`config.mk`:
```
export PLATFORM = asap7
export DESIGN_NAME = spi_slave_gen
export DESIGN_NICKNAME = d
export VERILOG_FILES = /design/src/rtl/spi_slave_gen.sv
export SDC_FILE = /design/constraint.sdc
export NUM_CORES = 1
export LEC_CHECK = 0
export BUFFER_PORTS_ARGS = -buffer_cell BUFx2_ASAP7_75t_R
export CORE_ASPECT_RATIO = 1.4
export CORE_MARGIN = 1
export CORE_UTILIZATION = 53
export CORNER = TC
export DETAILED_ROUTE_END_ITERATION = 16
export PLACE_DENSITY_LB_ADDON = 0.3
export RECOVER_POWER = 50
export SETUP_SLACK_MARGIN = 30.0
export SYNTH_ARGS = -nofsm -noshare
export SYNTH_HDL_FRONTEND = slang
export SYNTH_SLANG_ARGS = --single-unit
```
`constraint.sdc`:
```
# times in ps, capacitances in fF
create_clock -name clk -period 260 [get_ports clk]
set_input_delay 52 -clock clk [delete_from_list [all_inputs] [get_ports clk]]
set_output_delay 52 -clock clk [all_outputs]
set_load 2 [all_outputs]
```
`src/rtl/spi_slave_gen.sv`:
```
// SPI slave: deserialises MOSI frames into {cmd, payload} words and serialises read data onto MISO.
// Optional short-frame / tx-timeout error pulse is built when SPI_SLV_FRAME_ERR_EN is defined.
module spi_slave_gen #(
   parameter int DATA_W      = 8,
   parameter bit MSB_FIRST   = 1'b1,
   parameter int TX_WAIT_MAX = 15
) (
   input  logic              clk,
   input  logic              rst_n,
   input  logic              SS_n,
   input  logic              MOSI,
   output logic              MISO,
   output logic [DATA_W+1:0] rx_data,
   output logic              rx_valid,
   input  logic [DATA_W-1:0] tx_data,
   input  logic              tx_valid,
   output logic              busy,
   output logic              frame_err
);

   localparam int CW = $clog2(DATA_W + 2);
   localparam int WW = $clog2(TX_WAIT_MAX + 1);
   localparam logic [CW-1:0] LAST  = CW'(DATA_W + 1);
   localparam logic [CW-1:0] TXL   = CW'(DATA_W - 1);
   localparam logic [WW-1:0] WLAST = WW'(TX_WAIT_MAX - 1);

   typedef enum logic [2:0] {IDLE, CHK_CMD, WRITE, READ_ADD, READ_DATA} state_t;
   typedef enum logic [1:0] {PH_RX, PH_WAIT, PH_SEND, PH_DONE} phase_t;

   state_t            state, state_nxt;
   phase_t            phase;
   logic [CW-1:0]     cnt;
   logic [WW-1:0]     wcnt;
   logic [1:0]        cmd_sh;
   logic [DATA_W-1:0] pay_sh, pay_nxt;
   logic [DATA_W-1:0] tx_sh, tx_nxt;
   logic              tx_bit;
   logic              rd_addr_seen;
   logic              in_rx, last_bit;

   always_ff @(posedge clk or negedge rst_n) begin
      if (!rst_n) state <= IDLE;
      else        state <= state_nxt;
   end

   always_comb begin
      state_nxt = state;
      if (SS_n) begin
         state_nxt = IDLE;
      end else begin
         case (state)
            IDLE:    state_nxt = CHK_CMD;
            CHK_CMD: begin
               if (!MOSI)             state_nxt = WRITE;
               else if (rd_addr_seen) state_nxt = READ_DATA;
               else                   state_nxt = READ_ADD;
            end
            default: state_nxt = state;
         endcase
      end
   end

   always_comb begin
      in_rx    = (state == WRITE || state == READ_ADD || state == READ_DATA) && (phase == PH_RX);
      last_bit = in_rx && (cnt == LAST);
      pay_nxt  = MSB_FIRST ? {pay_sh[DATA_W-2:0], MOSI} : {MOSI, pay_sh[DATA_W-1:1]};
      tx_nxt   = MSB_FIRST ? {tx_sh[DATA_W-2:0], 1'b0} : {1'b0, tx_sh[DATA_W-1:1]};
      tx_bit   = MSB_FIRST ? tx_sh[DATA_W-1] : tx_sh[0];
   end

   assign busy = (state != IDLE);

   // cmd bits always arrive first and MSB first; only the payload follows MSB_FIRST
   always_ff @(posedge clk or negedge rst_n) begin
      if (!rst_n) begin
         phase        <= PH_RX;
         cnt          <= '0;
         wcnt         <= '0;
         cmd_sh       <= '0;
         pay_sh       <= '0;
         tx_sh        <= '0;
         rx_data      <= '0;
         rx_valid     <= 1'b0;
         MISO         <= 1'b0;
         rd_addr_seen <= 1'b0;
      end else begin
         rx_valid <= 1'b0;
         MISO     <= 1'b0;
         if (SS_n || state == CHK_CMD) begin
            phase <= PH_RX;
            cnt   <= '0;
            wcnt  <= '0;
         end else if (in_rx) begin
            if (cnt < CW'(2)) cmd_sh <= {cmd_sh[0], MOSI};
            else              pay_sh <= pay_nxt;
            cnt <= cnt + CW'(1);
            if (last_bit) begin
               rx_data  <= {cmd_sh, pay_nxt};
               rx_valid <= 1'b1;
               cnt      <= '0;
               if (state == READ_DATA) begin
                  phase        <= PH_WAIT;
                  rd_addr_seen <= 1'b0;
               end else begin
                  phase <= PH_DONE;
                  if (state == READ_ADD) rd_addr_seen <= 1'b1;
               end
            end
         end else if (phase == PH_WAIT) begin
            if (tx_valid) begin
               tx_sh <= tx_data;
               phase <= PH_SEND;
               cnt   <= '0;
            end else if (wcnt == WLAST) begin
               phase <= PH_DONE;
            end else begin
               wcnt <= wcnt + WW'(1);
            end
         end else if (phase == PH_SEND) begin
            MISO  <= tx_bit;
            tx_sh <= tx_nxt;
            cnt   <= cnt + CW'(1);
            if (cnt == TXL) phase <= PH_DONE;
         end
      end
   end

`ifdef SPI_SLV_FRAME_ERR_EN
   // short frame: aborted with at least one, but not all, word bits shifted in
   logic err_set;
   assign err_set = SS_n ? (in_rx && cnt != '0)
                         : (phase == PH_WAIT && !tx_valid && wcnt == WLAST);

   always_ff @(posedge clk or negedge rst_n) begin
      if (!rst_n) frame_err <= 1'b0;
      else        frame_err <= err_set;
   end
`else
   assign frame_err = 1'b0;
`endif

endmodule

```
=== Word-level counts from Yosys, hierarchy flattened ===
Index checks and enable logic that the tools add are counted.

* Mux-type cells: 36
* Bitwise gates (word level): 3
* Equal/unequal tests: 16
* $lt $le $gt $ge: 1
* Add/sub/neg operators: 2
* Reductions and logical operators: 22

{| class="wikitable"
|+ Operators by type and width
! kind !! count
|-
| two-way mux 4 bit || 11
|-
| two-way mux 8 bit || 3
|-
| two-way mux 2 bit || 9
|-
| AND reduction 4 bit || 4
|-
| two-way mux 1 bit || 9
|-
| two-way mux 3 bit || 3
|-
| AND reduction 3 bit || 3
|-
| adder 4 x 1 -> 4 bit, second input constant || 2
|-
| == test 4 bit, second input constant || 2
|-
| nonzero test 4 bit || 2
|-
| == test 3 x 2 -> 1 bit, second input constant || 2
|-
| case mux 3 bit (2 select lines) || 1
|-
| nonzero test 2 bit || 3
|-
| nonzero test 3 bit || 2
|-
| != test 5 x 4 -> 1 bit, second input constant || 1
|-
| == test 4 x 3 -> 1 bit, second input constant || 1
|-
| < comparator 4 x 2 -> 1 bit, second input constant || 1
|-
| != test 2 x 1 -> 1 bit, second input constant || 2
|-
| != test 2 bit, second input constant || 2
|-
| != test 4 bit, second input constant || 1
|-
| == test 3 x 1 -> 1 bit, second input constant || 1
|-
| == test 3 bit, second input constant || 1
|-
| logical NOT 3 bit || 1
|-
| logical OR 1 bit || 3
|-
| 7 further kinds || 10
|}

* Word-level logic and storage cells: 91
* Register bits after elaboration: 43
* Input port bits: 13

=== Depth between registers and ports, before layout ===
* Depth after elaboration: 8
* Mapped depth: 8
* Mapped depth without buffers: 6

=== Least setup slack after synthesis ===
OpenSTA, ideal clock, no wires.

* Path type: flip-flop to flip-flop
* Start: reg state[2]
* End: reg rx_data[0]
* Buffers on the path: 1
* Arrival time: 236.9 ps
* Clock period less this slack: 263.8 ps
* Cell stages (with the launch flop): 8
* Setup slack: -3.8 ps
* Cell sequence: DFFASRHQNx1 > INVx1 > AND3x1 > OA21x2 > AND3x2 > BUFx6f > NAND2x1 > OAI21x1

* Word-level cells in the longest chain between the ends: 6

{| class="wikitable"
|+ RTL lines
! element !! line !! text
|-
| from (decl) || 30 || <nowiki>state_t state, state_nxt;</nowiki>
|-
| from (signal assigned) || 43 || <nowiki>else state <= state_nxt;</nowiki>
|-
| == test 3 x 2 -> 1 bit || 64 || <nowiki>in_rx = (state == WRITE || state == READ_ADD || state == READ_DATA) && (phase == PH_RX);</nowiki>
|-
| logical OR 1 bit (2 in series) || 64 ||
|-
| logical AND 1 bit || 64 ||
|-
| logical AND 1 bit || 65 || <nowiki>last_bit = in_rx && (cnt == LAST);</nowiki>
|-
| AND reduction 3 bit (no source line) (*) || -- ||
|-
| to (signal assigned) || 98 || <nowiki>rx_data <= {cmd_sh, pay_nxt};</nowiki>
|-
| to (decl) || 13 || <nowiki>output logic [DATA_W+1:0] rx_data,</nowiki>
|}

Every way passes the cells marked *; elsewhere a longest branch is shown, timed or not.
A chain may end at the register's enable or synchronous reset.

=== Worst setup path in the final report ===
* Start: reg state[1]
* End: reg phase[0]

* Word-level cells in the longest chain between the ends: 7

{| class="wikitable"
|+ RTL lines
! element !! line !! text
|-
| == test 3 x 2 -> 1 bit || 64 ||
|-
| logical OR 1 bit (2 in series) || 64 ||
|-
| logical AND 1 bit || 64 ||
|-
| logical AND 1 bit || 65 ||
|-
| != test 3 x 1 -> 1 bit (no source line) || -- ||
|-
| AND reduction 4 bit (no source line) || -- ||
|-
| to (signal assigned) || 76 || <nowiki>phase <= PH_RX;</nowiki>
|-
| to (signal assigned) || 90 || <nowiki>phase <= PH_RX;</nowiki>
|-
| to (signal assigned) || 102 || <nowiki>phase <= PH_WAIT;</nowiki>
|-
| to (decl) || 31 || <nowiki>phase_t phase;</nowiki>
|}

Parallel ways exist; a longest one is shown, timed or not.

==> impl_metrics.ini <==
[outcome]
status = complete, no violations

[timing]
drv_slew = 0
timing.hold.ws_ps = 21.0
timing.final.ws_setup_ps = 7.12
hold_viol_final = 0
min_period_over_period_pct = 97.3
fmax_mhz = 3950
clock-skew-final_ps = 5.53
grt_setup_unrepaired = yes
slew_headroom_pct = 43.7
setup_violations = 0
worst_pin_slew_ps = 180
layout_min_cycle_time_ps = 253

[global_routing]
grt_pass1_wl_um = 876
overflow = 0
grt_use_total_pct = 7.01
grt_pass1_vias = 2026
grt_start_max_net_pins = 44

[clock_network]
clkSinkCount = 43
cts_tree = built
clock_latency_ps = 55
h-tree-depth = 2
numCtsBuffers = 5
clock_path_buffers = 2
cts.clk_slew.worst_paths_ps = 39
hold_buffers = 0
root_buffer = BUFx2

[routing]
detail-route-antenna-nets = 0
drc = 0
wl_per_cell_um = 1.43
wl_um = 531
drt_iter0_drc = 41
firstDrtPassIters = 2
vias = 2198
vias_per_cell = 5.92

[place]
port_buffers = 25
dpl.hpwl_um = 369
dp.cells = 349
placed_area_um2 = 37.6
place_ws_ps = 2.86
place.gp.congestion = 0.540

[worst_setup_path]
cp.required_ps = 315
cp-start-kind = flip-flop
crit_slowest_cell = DFFASRHQNx1
crit_path_end_kind = flip-flop
critical_path.cell_chain = BUFx3, AND3x2, OA21x2, OR4x1, AND2x2, AO32x1
worstSetupPathType = flip-flop to flip-flop
crit_path_max_fanout = 6
cpPeakStageDelay_ps = 68
rr_worst_depth = 6
worstPathArrival_ps = 308

[pwr]
ir_drop_uv = 3110
p_leak_nw = 31.5
power_per_cell_area_nw_per_um2 = 13400

[yosys]
synth_top_area_share_pct = 50.8
yosys.area.top_type = DFFASRHQNx1
synth-simple-area-share_pct = 21.8
synth-seq-cells = 43
synthCells = 218
ys_types = 28
synth.avg_cell_area_um2 = 0.147
synthAdderAreaFrac_pct = 0
synth-xor-area-share_pct = 1.50
syn-cell-area_um2 = 32.1
synth_comb_area_leader = simple AND/OR/NAND/NOR gates
synthTopCellsByArea = DFFASRHQNx1, NAND2x1, AOI21x1
ys_warn_count = 1
synth_compound_area_share_pct = 18.8
ys_seq_area_share_pct = 50.8

[floorplanning]
die_h_um = 11.2
row_count = 33
initial_core_util_pct = 55.1
coreArea_um2 = 58.2
dieArea_um2 = 96.0
pin_count = 27
fp.dieW_um = 8.57

[finish]
syn2layout_area_growth_pct = 25.3
insertedDiodeCount = 0
finalNonFillerCells = 371
layout.nets = 317
post-route-cell-area_um2 = 40.2
fillerInstances = 301
drive_gt1_share_pct = 36.1

[hold_path]
holdCritPathClass = input port to flip-flop
holdPathStages = 3

[job]
maxCapViolCount = 0
==> area by class of cell <==
cell class / count / area, um^2 / share of cell area, %
Clock inverter: 1 / 0.0729 / 0.181
Multi-Input combinational cell: 139 / 14.3 / 35.6
Clock buffer: 7 / 0.744 / 1.85
Inverter: 28 / 1.28 / 3.19
Timing Repair Buffer: 43 / 3.65 / 9.07
Tie cell: 44 / 1.92 / 4.79
Tap cell: 66 / 1.92 / 4.79
Sequential cell: 43 / 16.3 / 40.6
==> cell usage after synthesis <==
master	number
TIEHIx1	1
OR3x1	6
NAND2x1	28
AO21x1	5
TIELOx1	1
AND3x1	14
AO22x1	1
AND2x2	14
OR2x2	4
OR4x1	1
BUFx2	4
AOI21x1	16
INVx1	26
AND4x1	6
AO32x1	1
AO21x2	1
NOR2x1	3
OA211x2	8
OAI21x1	6
BUFx6f	3
AND3x2	1
OA21x2	17
BUFx3	2
INVx2	1
AND2x4	1
XNOR2x2	3
INVx3	1
DFFASRHQNx1	43
==> flip-flops by register name (all words and copies together) (netlist names), 2 cells and up <==
| signal | flops |
|---|---|
| cmd_sh | 2 |
| cnt | 4 |
| pay_sh | 7 |
| phase | 2 |
| rx_data | 10 |
| state | 3 |
| tx_sh | 8 |
| wcnt | 4 |
==> what timing repair did <==
| item | 4_1_cts | 5_1_grt |
|---|---|---|
| pin swaps | 11 | 15 |
| resized for setup | 5 | 5 |
| endpoints found under the setup margin | 38 | 39 |
| setup buffers | 8 | 3 |
| cloned | 2 | 1 |
==> power breakdown <==
group / internal (W) / switching (W)
registers: 0.000195 / 0.0000291
clock network: 0.0000501 / 0.0000615
logic: 0.0000944 / 0.000107
==> worst paths after layout <==
check	from	endpoint	slack [ps]
max	state[1]	phase[0]	7
min	tx_data[0]	tx_sh[0]	21
max reg2reg	state[1]	phase[0]	7
min reg2reg	rx_data[0]	rx_data[0]	54
max in group asynchronous	rst_n	state[2]	196
min in group asynchronous	rst_n	rx_data[7]	25
==> metal layers <==
layer  global-route usage (%)  vias to the layer above  routed length, um
M7                          0                        -                  0
M6                          0                        0                  0
M5                       2.51                        0                 14
M4                       1.64                       18                 43
M3                       15.3                      106                283
M2                       14.6                     1225                189
M1                          -                      849                  -
==> layout by cell type, fill, tap and decap left out, types with 6 or more instances in the layout <==
master / netlist / final
NAND2x1: 28 / 26
OA211x2: 8 / 8
AOI21x1: 16 / 16
AND2x2: 14 / 14
AND4x1: 6 / 6
BUFx2: 4 / 29
TIEHIx1: 1 / 43
OAI21x1: 6 / 6
AND3x1: 14 / 13
OR3x1: 6 / 6
BUFx3: 2 / 15
INVx1: 26 / 25
DFFASRHQNx1: 43 / 43
OA21x2: 17 / 18
==> kinds of logic (layout without fill, tap and decap cells) <==
kind of cell    Yosys count  count (layout)
compound gates           55              56
flops                    43              43
simple gates             78              80
other cells               2              44
xor+xnor                  3               3
buf+inv                  37              79
==> stage by stage <==
step                TNS (ps)  power [W]  utilization [%]
floorplan                  0   0.000385                -
global placement           0   0.000410             64.5
detailed placement         0   0.000413             64.5
CTS                        0   0.000530             67.9
global route           -1.58   0.000554             69.0
finish                     0   0.000537             69.0
==> critical path, delay by kind of cell (launching register included) <==
kind	cells	cell delay, ps
AOI/OAI and AO/OA	2	63
buffers and inverters	1	28
DFF	1	68
and+or+nand+nor	3	94
No activity file was read; power rests on OpenSTA's default activity.
